**config.mk**
```make
export PLATFORM = ihp-sg13g2
export DESIGN_NAME = dport_ctrl
export DESIGN_NICKNAME = d
export VERILOG_FILES = /design/src/rtl/dport_ctrl.sv
export SDC_FILE = /design/constraint.sdc
export NUM_CORES = 1
export LEC_CHECK = 0
export BUFFER_PORTS_ARGS = -buffer_cell sg13g2_buf_2
export CORE_UTILIZATION = 50
export CTS_CLUSTER_SIZE = 7
export DETAILED_ROUTE_END_ITERATION = 6
export PLACE_DENSITY = 0.8
export SLEW_MARGIN = 20
export SYNTH_ARGS = -nofsm -noshare
export SYNTH_HDL_FRONTEND = slang
export SYNTH_SLANG_ARGS = --single-unit
```
**constraint.sdc**
```tcl
create_clock -name clk -period 1.5 [get_ports clk]
set_input_delay 0.15 -clock clk [delete_from_list [all_inputs] [get_ports clk]]
set_output_delay 0.15 -clock clk [all_outputs]
set_load 0.005 [all_outputs]
```
**src/rtl/dport_ctrl.sv**
```systemverilog
// dport_ctrl: memory-mapped byte FIFO that feeds a valid/ready data port.
// Status/count readback and a done flag that waits for the FIFO to drain.
module dport_ctrl #(
  parameter int unsigned DEPTH  = 8,
  parameter logic [1:0]  WINDOW = 2'b01
) (
  input  logic        clk,
  input  logic        rst,
  input  logic [15:0] addr,
  input  logic [7:0]  data_in,
  input  logic        we,
  output logic        cs,
  output logic [7:0]  data_out,
  output logic [7:0]  dport_out,
  output logic        dport_write,
  input  logic        dport_ready,
  output logic        done
);

  localparam int unsigned AW = (DEPTH > 1) ? $clog2(DEPTH) : 1;
  localparam int unsigned CW = AW + 1;

  typedef enum logic [1:0] {
    REG_DATA   = 2'd0,
    REG_STATUS = 2'd1,
    REG_DONE   = 2'd2,
    REG_COUNT  = 2'd3
  } reg_e;

  logic [AW-1:0] wr_ptr_q, wr_ptr_d;
  logic [AW-1:0] rd_ptr_q, rd_ptr_d;
  logic [CW-1:0] count_q, count_d;
  logic          overflow_q, overflow_d;
  logic          done_req_q, done_req_d;
  logic          done_q, done_d;
  logic [7:0]    data_out_q, data_out_d;
  logic [7:0]    mem_q [DEPTH];

  reg_e reg_sel;
  logic wr_hit;
  logic empty;
  logic full;
  logic pop;
  logic push;
  logic accept;
  logic drop;
  logic ovf_clr;
  logic unused_addr;

  assign unused_addr = ^addr[13:2];

  assign cs      = (addr[15:14] == WINDOW);
  assign reg_sel = reg_e'(addr[1:0]);
  assign wr_hit  = we & cs;
  assign empty   = (count_q == '0);
  assign full    = (count_q == CW'(DEPTH));
  assign pop     = ~empty & dport_ready;
  assign push    = wr_hit & (reg_sel == REG_DATA);
  // A full FIFO still takes the byte when the head leaves in the same cycle.
  assign accept  = push & (~full | pop);
  assign drop    = push & full & ~pop;
  assign ovf_clr = wr_hit & (reg_sel == REG_STATUS) & data_in[2];

  always_comb begin
    wr_ptr_d = wr_ptr_q;
    rd_ptr_d = rd_ptr_q;
    count_d  = count_q;
    if (accept) wr_ptr_d = wr_ptr_q + AW'(1);
    if (pop)    rd_ptr_d = rd_ptr_q + AW'(1);
    unique case ({accept, pop})
      2'b10:   count_d = count_q + CW'(1);
      2'b01:   count_d = count_q - CW'(1);
      default: count_d = count_q;
    endcase
  end

  // Set wins over clear when both land in one cycle.
  always_comb begin
    overflow_d = overflow_q;
    if (ovf_clr) overflow_d = 1'b0;
    if (drop)    overflow_d = 1'b1;
  end

  always_comb begin
    done_req_d = done_req_q | (wr_hit & (reg_sel == REG_DONE));
    done_d     = done_req_q & empty;
  end

  always_comb begin
    data_out_d = 8'h00;
    unique case (reg_sel)
      REG_STATUS: data_out_d = {4'b0, done_req_q, overflow_q, full, empty};
      REG_COUNT:  data_out_d = 8'(count_q);
      default:    data_out_d = 8'h00;
    endcase
  end

  always_ff @(posedge clk or posedge rst) begin
    if (rst) begin
      wr_ptr_q   <= '0;
      rd_ptr_q   <= '0;
      count_q    <= '0;
      overflow_q <= 1'b0;
      done_req_q <= 1'b0;
      done_q     <= 1'b0;
      data_out_q <= 8'h00;
    end else begin
      wr_ptr_q   <= wr_ptr_d;
      rd_ptr_q   <= rd_ptr_d;
      count_q    <= count_d;
      overflow_q <= overflow_d;
      done_req_q <= done_req_d;
      done_q     <= done_d;
      data_out_q <= data_out_d;
    end
  end

  // Storage needs no reset; dport_out is masked while empty.
  always_ff @(posedge clk) begin
    if (accept) mem_q[wr_ptr_q] <= data_in;
  end

  assign dport_write = ~empty;
  assign dport_out   = empty ? 8'h00 : mem_q[rd_ptr_q];
  assign data_out    = data_out_q;
  assign done        = done_q;

endmodule

```
* Word-level counts from Yosys, hierarchy flattened
Memory sizes are Yosys's and may differ from the RTL's.
Cells that the tools add are included.
** Storage, ports and cells
- Register bits after elaboration :: 21
- RAM bits :: 64
- Bits of input ports :: 28
- Output and inout bits :: 19
- Word-level logic and storage cells :: 45
- Memories :: 1
** Operators by class
- $add $sub $neg :: 4
- Eq/ne operators :: 7
- Muxes and demuxes :: 7
- Bitwise logic cells :: 15
- Reduce and logical (&&, ||, !) cells :: 4
** Memory list
- mem_q :: words 8, width 8, read ports 1, clocked after memory_dff 0, wr ports 1, RTL line 37 : logic [7:0] mem_q [DEPTH];
** Operator list (number)
- case mux 4 bit (2 select lines) :: 2
- bitwise AND 1 bit :: 10
- two-way mux 8 bit :: 1
- adder 3 x 1 -> 3 bit, second input constant :: 2
- == test 2 x 1 -> 1 bit, second input constant :: 3
- == test 2 bit, second input constant :: 3
- adder 4 x 1 -> 4 bit, second input constant :: 1
- == test 4 bit, second input constant :: 1
- logical NOT 4 bit :: 1
- two-way mux 1 bit :: 4
- nonzero test 2 bit :: 2
- subtractor 4 x 1 -> 4 bit, second input constant :: 1
- inverter 1 bit :: 3
- logical NOT 2 bit :: 1
- bitwise OR 1 bit :: 2

* Depth between registers and ports, before layout
Gate-level depths: netlist (run 1).
- Depth in word-level cells :: 7
- Gate-level depth with buffers :: 6
- Gate-level depth less buffers :: 5

* Least setup slack after synthesis (run 1)
No wires, ideal clock.
- Kind :: input -> register
- Start point :: input addr[15]
- End point :: memory mem_q[1][0]
- Setup time :: 122 ps
- Data arrival time :: 1166 ps
- Data required time :: 1378 ps
- Slack :: 212 ps
- Cell stages on the path :: 5
- Buffers on the path :: 1
- Cell sequence :: nand3b_1 > or3_1 > buf_4 > nor4_2 > mux2_1
** On the way
- Word-level cells in the longest chain between the ends :: 6
** Ends and longest elaborated chain
- start: declaration :: RTL line 9 : input logic [15:0] addr,
- == test 2 x 1 -> 1 bit :: RTL line 52 : assign cs = (addr[15:14] == WINDOW);
- bitwise AND 1 bit :: RTL line 54 : assign wr_hit = we & cs;
- bitwise AND 1 bit :: RTL line 58 : assign push = wr_hit & (reg_sel == REG_DATA);
- bitwise AND 1 bit :: RTL line 60 : assign accept = push & (~full | pop);
- two-way mux 1 bit :: RTL line 120 : if (accept) mem_q[wr_ptr_q] <= data_in;
- two-way mux 1 bit (not written as such) :: RTL line 120
- end: declaration :: RTL line 37
Every way passes these cells.

* Worst setup path in the final report (run 1)
- Start point :: register rd_ptr_q[0]
- End point :: output dport_out[3]
** On the way
- Word-level cells in the longest chain between the ends :: 2
** Ends and longest elaborated chain
- start: declaration :: RTL line 31 : logic [AW-1:0] rd_ptr_q, rd_ptr_d;
- start signal: assignment :: RTL line 109 : rd_ptr_q <= rd_ptr_d;
- memory read (8 x 8 bit)
- two-way mux 8 bit :: RTL line 124 : assign dport_out = empty ? 8'h00 : mem_q[rd_ptr_q];
- end: declaration :: RTL line 14 : output logic [7:0] dport_out,
Every way passes these cells.

==> results of run 1 <==
[final cells by class]
| type | instances | area [um2] | share of cell area, % |
|---|---|---|---|
| sequential | 81 | 3970 | 47.7 |
| multi-input combinational | 183 | 2830 | 34.0 |
| timing repair buffer | 56 | 508 | 6.11 |
| tie | 68 | 494 | 5.93 |
| clock buffer | 17 | 392 | 4.71 |
| clock inverter | 15 | 81.6 | 0.982 |
| inverter | 8 | 43.5 | 0.524 |
[synthesized netlist by cell type, types with 4 or more instances]
master / n / area share [%]
sg13g2_nand2b_1: 10 / 1.3
sg13g2_mux2_1: 64 / 17
sg13g2_xnor2_1: 7 / 1.4
sg13g2_mux4_1: 16 / 8.7
sg13g2_nand2_1: 15 / 1.5
sg13g2_nor2b_1: 5 / 0.65
sg13g2_nor4_2: 4 / 1.2
sg13g2_nand4_1: 6 / 0.93
sg13g2_buf_1: 19 / 2.0
sg13g2_a21oi_1: 12 / 1.5
sg13g2_and2_1: 4 / 0.52
sg13g2_inv_1: 8 / 0.62
sg13g2_dfrbpq_1: 81 / 56
sg13g2_nand3_1: 5 / 0.65
sg13g2_o21ai_1: 6 / 0.77
sg13g2_nor2_1: 10 / 1.0
[worst max-delay path, stage by stage, from the launching register on]
cell and delay, ns:
sg13g2_dfrbpq_1 0.27, sg13g2_buf_8 0.16, sg13g2_mux4_1 0.24, sg13g2_nand2_1 0.05
sg13g2_a21oi_1 0.09, sg13g2_buf_2 0.10
[how the worst min path moves through the flow]
stage,start,end,slack [ns]
after global routing,data_in[2],mem_q[5][2],0.004
final,data_in[2],mem_q[5][2],0.03
after global placement,rd_ptr_q[2],rd_ptr_q[2],0.28
after floorplan,done_req_q,done,0.27
after CTS,data_in[2],mem_q[5][2],0.01
after detailed placement,rd_ptr_q[1],rd_ptr_q[1],0.29
[power breakdown]
| part | internal (W) | total (W) | switching, W |
|---|---|---|---|
| combinational | 0.000927 | 0.00148 | 0.000557 |
| sequential | 0.00359 | 0.00381 | 0.000221 |
| clock | 0.000833 | 0.00142 | 0.000584 |
[through the flow]
| stage | hold WS (ns) | area (um2) | setup slack (ns) | total power (W) |
|---|---|---|---|---|
| finish | 0.0278 | 8320 | 0.114 | 0.00672 |
| floorplan | 0.271 | 7500 | 0.212 | 0.00492 |
| CTS | 0.0132 | 8290 | 0.0400 | 0.00673 |
| global placement | 0.282 | 7810 | 0.0127 | 0.00525 |
| global route | 0.00380 | 8320 | 0.0263 | 0.00700 |
| detailed placement | 0.291 | 7810 | 0.00266 | 0.00531 |
[cell families after synthesis]
kind of cell,Yosys count
other,2
muxes,80
AOI/OAI and AO/OA,25
xor gates and xnor gates,7
and+or+nand+nor,71
buffers and inverters,30
DFF,81
[metal layers]
metal / up-vias / global-route usage, %
Metal5: - / 0
Metal4: 0 / 0
Metal2: 1123 / 17.3
Metal1: 1332 / -
Metal3: 34 / 10.6
[registers in the layout, summed over array words and instances (netlist names)]
signal      flops
overflow_q      1
count_q         4
done            1
data_out        4
rd_ptr_q        3
done_req_q      1
mem_q          64
wr_ptr_q        3
[what timing repair did]
item                       4_1_cts  5_1_grt
setup endpoints to repair        4        8
pin swaps                        0        1
gates resized for setup          1        5
==> results_tabular.tex, run 1 <==
\begin{tabular}{lr}
\hline
Metric & Value \\
\hline
\multicolumn{2}{l}{\textbf{Global route}} \\
\quad Initial antenna violation count & 0 \\
\quad Gr usage total & 6.78\% \\
\quad GRT overflow & 0 \\
\quad Global-route wire length before repair & 18000 um \\
\quad Number of global-route vias before repair & 2744 \\
\quad Pin count of the biggest net entering global routing & 17 \\
\multicolumn{2}{l}{\textbf{Yosys}} \\
\quad XOR/XNOR Fraction of Synth Area & 1.45\% \\
\quad Share of the synthesized area in compound gates (AO/OA/AOI/OAI) & 3.61\% \\
\quad Synthesis-stage register bit count & 81 \\
\quad Cells after Synth & 296 \\
\quad Post-synthesis mux area share & 25.2\% \\
\quad Cell area after synthesis & 7030 um2 \\
\quad Simple-gate area share of the yosys netlist & 9.99\% \\
\quad Most used flip-flop cell after synthesis & sg13g2\_dfrbpq\_1 \\
\quad Avg Synthesized Cell Area & 23.7 um2 \\
\quad YS warnings & 1 \\
\quad Number of library cell types mapped by synthesis & 30 \\
\quad Sequential area share after synthesis & 56.5\% \\
\quad Largest family of logic cells by synthesized area & multiplexers \\
\multicolumn{2}{l}{\textbf{Detailed routing}} \\
\quad Routed length on Metal3 & 4710 um \\
\quad Number of nets with antenna violations after routing & 0 \\
\quad Drt drc & 0 \\
\quad Number of vias per cell after detailed routing & 5.82 \\
\quad Routed WL per cell & 25.9 um \\
\quad Metal2 wire length & 6210 um \\
\quad Highest metal used & Metal4 \\
\quad Total iterations of the first detailed-routing run & 4 \\
\quad Routed length on Metal4 & 157 um \\
\quad Via total after detailed routing & 2489 \\
\quad DRT iter0 DRCs & 83 \\
\quad Routed WL & 11100 um \\
\multicolumn{2}{l}{\textbf{Critical path}} \\
\quad Worst-case reg-to-reg path depth & 4 \\
\quad Required time at the worst-slack endpoint & 1.35 ns \\
\quad Data arrival time of the critical path & 1.24 ns \\
\quad First element of the critical path & rd\_ptr\_q[0] \\
\quad Startpoint of the worst register-to-register path & count\_q[3] \\
\quad Slack of the worst reg-to-reg path & 0.14 ns \\
\quad Capture point of the critical path & dport\_out[3] \\
\quad Crit Reg-Reg Endpoint & mem\_q[6][1] \\
\quad Worst setup path category & flop to primary output \\
\quad Max Fanout on Critical Path & 8 \\
\quad Kind of end point of the critical path & primary output \\
\quad Setup crit start kind & flop \\
\multicolumn{2}{l}{\textbf{Layout}} \\
\quad Ratio of cells with drive above 1 in the final layout & 14.5\% \\
\quad Layout fillers & 659 \\
\quad Non-filler instance count after layout & 428 \\
\quad Most common cell after layout, fill and taps aside & sg13g2\_dfrbpq\_1 \\
\quad Leading cell types in the layout, fill and taps excluded & 81 x sg13g2\_dfrbpq\_1, 64 x sg13g2\_mux2\_1, 64 x sg13g2\_tiehi \\
\quad Antenna Cells & 0 \\
\quad Final core area utilization & 62.1\% \\
\quad Final net count & 443 \\
\quad P\&R area growth vs syn & 18.4\% \\
\multicolumn{2}{l}{\textbf{STA}} \\
\quad Fin. Hold Viols & 0 \\
\quad Worst clock skew on the final layout & 0.00807 ns \\
\quad Setup violations, final & 0 \\
\quad Setup TNS & 0 ns \\
\quad Max frequency & 721 MHz \\
\quad Pins over their fanout limit & 1 \\
\quad Pin slew with the least headroom to its limit & 0.622 ns \\
\quad Fin crit share & 92.4\% \\
\quad Minimum clock period & 1.39 ns \\
\quad RSZ-0062 raised after global routing & no \\
\quad Max transition margin & 75.2\% \\
\quad Number of pins with negative max-slew slack in the final report & 0 \\
\multicolumn{2}{l}{\textbf{Die}} \\
\quad Initial Utilization & 52.5\% \\
\quad Width of the chip & 154 um \\
\quad N\_taps & 0 \\
\quad Number of standard-cell rows in the floorplan & 30 \\
\quad Core area & 13400 um2 \\
\quad Die Height & 154 um \\
\quad Total die area & 23600 um2 \\
\quad Number of top-level pins & 47 \\
\multicolumn{2}{l}{\textbf{Min path}} \\
\quad Hold path cells & 2 \\
\quad Type of the most critical hold path & input port to flop \\
\multicolumn{2}{l}{\textbf{Pwr}} \\
\quad P per Cell Area & 808 nW/um2 \\
\quad Maximum VDD drop & 9.19 mV \\
\quad Leakage & 363 nW \\
\multicolumn{2}{l}{\textbf{Place}} \\
\quad GP Congestion & 0.472 \\
\quad Final HPWL from detailed placement & 8070 um \\
\quad Cell Count Post-Placement & 396 \\
\quad Port-buffer cells & 30 \\
\multicolumn{2}{l}{\textbf{Clock network}} \\
\quad CTS tree & built \\
\quad Clock sinks & 81 \\
\quad Library cell used as clock root buffer & sg13g2\_buf\_4 \\
\quad Hold-fix buffers at CTS & 0 \\
\quad H-tree level count & 4 \\
\quad Total setup buffers inserted after CTS & 0 \\
\quad Register clock-pin slew on the reported worst setup and hold paths & 0.03 ns \\
\quad Bufs on Longest Clock Path & 2 \\
\quad Later-pin clock latency in the skew report & 0.33 ns \\
\quad Total CTS buffers & 17 \\
\multicolumn{2}{l}{\textbf{Status}} \\
\quad Violated checks & max-fanout violations \\
\quad Status & finished with violations \\
\multicolumn{2}{l}{\textbf{Run}} \\
\quad Count of max-cap constraint violations & 0 \\
\hline
\end{tabular}
No activity file was read; power rests on OpenSTA's default activity.
==> run 2, diff against run 1 <==
--- a/config.mk
+++ b/config.mk
@@ -10,6 +10,7 @@
 export CTS_CLUSTER_SIZE = 7
 export DETAILED_ROUTE_END_ITERATION = 6
 export PLACE_DENSITY = 0.8
+export REMOVE_ABC_BUFFERS = 1
 export SLEW_MARGIN = 20
 export SYNTH_ARGS = -nofsm -noshare
 export SYNTH_HDL_FRONTEND = slang
==> results_tabular.tex, run 2 (synthesis results as in run 1) <==
\begin{tabular}{lr}
\hline
Metric & Value \\
\hline
\multicolumn{2}{l}{\textbf{Pwr}} \\
\quad Leakage & 368 nW \\
\quad Switching pwr & 0.00137 W \\
\quad Part of the power in the clock network & 21.1\% \\
\quad Combinational cell fraction of total power & 22.0\% \\
\quad Maximum VDD drop & 14.7 mV \\
\quad Fraction of power spent switching nets & 20.4\% \\
\quad P per Cell Area & 804 nW/um2 \\
\quad Cell internal pwr & 0.00534 W \\
\quad Share of power burned in registers & 56.9\% \\
\multicolumn{2}{l}{\textbf{Run}} \\
\quad Count of max-cap constraint violations & 0 \\
\multicolumn{2}{l}{\textbf{Die}} \\
\quad Core area & 13400 um2 \\
\quad Die Height & 154 um \\
\quad Width of the chip & 154 um \\
\quad Initial Utilization & 52.5\% \\
\quad Number of top-level pins & 47 \\
\quad Total die area & 23600 um2 \\
\quad N\_taps & 0 \\
\quad Number of standard-cell rows in the floorplan & 30 \\
\multicolumn{2}{l}{\textbf{Layout}} \\
\quad Most common cell after layout, fill and taps aside & sg13g2\_dfrbpq\_1 \\
\quad Leading cell types in the layout, fill and taps excluded & 80 x sg13g2\_dfrbpq\_1, 64 x sg13g2\_mux2\_1, 64 x sg13g2\_tiehi \\
\quad Ratio of cells with drive above 1 in the final layout & 14.7\% \\
\quad Sequential cell area & 3970 um2 \\
\quad Number of flip-flops in the largest register & 64 \\
\quad Area of the multi-input gates & 2830 um2 \\
\quad Layout fillers & 635 \\
\quad Most flops, register & mem\_q \\
\quad Antenna Cells & 0 \\
\quad Final net count & 450 \\
\quad P\&R area growth vs syn & 18.7\% \\
\multicolumn{2}{l}{\textbf{Detailed routing}} \\
\quad Routed WL per cell & 26.6 um \\
\quad Drt drc & 0 \\
\quad Routed WL & 11600 um \\
\quad DRT iter0 DRCs & 137 \\
\quad Number of vias per cell after detailed routing & 5.78 \\
\quad Total iterations of the first detailed-routing run & 4 \\
\quad Via total after detailed routing & 2513 \\
\quad Number of nets with antenna violations after routing & 0 \\
\multicolumn{2}{l}{\textbf{Min path}} \\
\quad Beginning of the worst hold path & data\_in[2] \\
\quad End point of the worst hold path & overflow\_q \\
\quad Hold path cells & 3 \\
\quad Type of the most critical hold path & input port to flop \\
\multicolumn{2}{l}{\textbf{STA}} \\
\quad Pin slew with the least headroom to its limit & 0.752 ns \\
\quad Max frequency & 703 MHz \\
\quad Fin crit share & 94.8\% \\
\quad Fin. Hold Viols & 0 \\
\quad Pins over their fanout limit & 1 \\
\quad Minimum clock period & 1.42 ns \\
\quad Worst Slack Setup Final & 0.0775 ns \\
\quad Number of pins with negative max-slew slack in the final report & 0 \\
\quad Max transition margin & 70.0\% \\
\quad Setup TNS & 0 ns \\
\quad Worst clock skew on the final layout & 0.00469 ns \\
\quad RSZ-0062 raised after global routing & no \\
\quad Setup violations, final & 0 \\
\multicolumn{2}{l}{\textbf{Clock network}} \\
\quad H-tree level count & 4 \\
\quad Register clock-pin slew on the reported worst setup and hold paths & 0.03 ns \\
\quad Bufs on Longest Clock Path & 2 \\
\quad Library cell used as clock root buffer & sg13g2\_buf\_4 \\
\quad CTS tree & built \\
\quad Total CTS buffers & 17 \\
\quad Later-pin clock latency in the skew report & 0.34 ns \\
\quad Clock sinks & 81 \\
\multicolumn{2}{l}{\textbf{Global route}} \\
\quad Pin count of the biggest net entering global routing & 17 \\
\quad Initial antenna violation count & 0 \\
\quad Gr usage total & 7.07\% \\
\quad GRT overflow & 0 \\
\quad Number of global-route vias before repair & 2782 \\
\quad Global-route wire length before repair & 18700 um \\
\multicolumn{2}{l}{\textbf{Place}} \\
\quad GP Congestion & 0.454 \\
\quad Port-buffer cells & 30 \\
\quad Final HPWL from detailed placement & 8330 um \\
\quad Setup Slack @ Placement & 0.0263 ns \\
\multicolumn{2}{l}{\textbf{Critical path}} \\
\quad Data arrival time of the critical path & 1.64 ns \\
\quad Max incr delay on CP & 0.64 ns \\
\quad Buffer and inverter count on the worst path & 0 \\
\quad Required time at the worst-slack endpoint & 1.71 ns \\
\quad Setup crit start kind & flop \\
\quad Critical-path top delay cell & sg13g2\_nand4\_1 \\
\quad Slack of the worst reg-to-reg path & 0.08 ns \\
\quad Kind of end point of the critical path & flop \\
\quad Worst setup path category & flop to flop \\
\quad Crit Reg-Reg Endpoint & mem\_q[2][3] \\
\quad Gate family responsible for the most delay along the worst path & simple AND/OR/NAND/NOR gates \\
\quad Startpoint of the worst register-to-register path & wr\_ptr\_q[1] \\
\quad Worst-case reg-to-reg path depth & 3 \\
\quad Max Fanout on Critical Path & 8 \\
\quad Ordered cell list for the critical path & nor2b\_1, nand4\_1, mux2\_1 \\
\multicolumn{2}{l}{\textbf{Status}} \\
\quad Status & finished with violations \\
\quad Violated checks & max-fanout violations \\
\hline
\end{tabular}
-- run 2: changes by cell type in the layout (fill, tap and decap cells not counted), sizes merged --
cell and delta:
buf +7
-- run 2: cell type report --
class / instances / share of cell area (%)
clock buffer: 17 / 4.70
tie: 68 / 5.92
multi-input combinational: 183 / 33.9
timing repair buffer: 63 / 6.37
sequential: 81 / 47.6
inverter: 8 / 0.522
clock inverter: 15 / 0.979
-- run 2: tightest hold or removal path: cells and delay by family --
family                 cells  cell delay (ns)
buffers and inverters      1             0.06
AO/OA/AOI/OAI              2             0.14
-- run 2: worst max path at each step --
stage	from	endpoint	slack (ns)	cells past startpoint
finish	wr_ptr_q[1]	mem_q[2][3]	0.08	3
global route	wr_ptr_q[1]	mem_q[2][4]	0.001	3
CTS	rd_ptr_q[0]	dport_out[1]	0.007	5
detailed placement	addr[15]	mem_q[2][0]	0.03	5
global placement	addr[15]	mem_q[2][4]	0.04	5
floorplan	addr[15]	mem_q[2][0]	0.17	4
-- run 2: metrics by stage --
step           cell area (um2)  instances  util (%)  hold slack, ns  power, W
2_1_floorplan             7330        340         -           0.231   0.00490
3_3_place_gp              7860        403      58.7           0.281   0.00526
3_5_place_dp              7860        403      58.7           0.291   0.00531
4_1_cts                   8340        435      62.2          0.0342   0.00674
5_1_grt                   8340        435      62.3          0.0284   0.00701
6_report                  8340        435      62.3          0.0437   0.00671
-- run 2: layer usage --
layer,wire (um),global-route usage (%)
Metal4,210,0.0194
Metal3,4730,10.4
Metal5,0,0
Metal2,6630,18.9
-- run 2: power by group through the flow --
stage / clock [W] / sequential, W / combinational, W
after floorplan: 0 / 0.00392 / 0.000988
after global placement: 0 / 0.00382 / 0.00143
after detailed placement: 0 / 0.00385 / 0.00147
after CTS: 0.00144 / 0.00382 / 0.00148
after global routing: 0.00154 / 0.00386 / 0.00160
final: 0.00142 / 0.00382 / 0.00148
-- run 2: what timing repair did --
item	CTS	global route
gates resized for setup	2	3
hold endpoints to repair	0	0
hold buffers	0	0
gates cloned	0	0
setup endpoints to repair	3	8
setup buffers	0	0
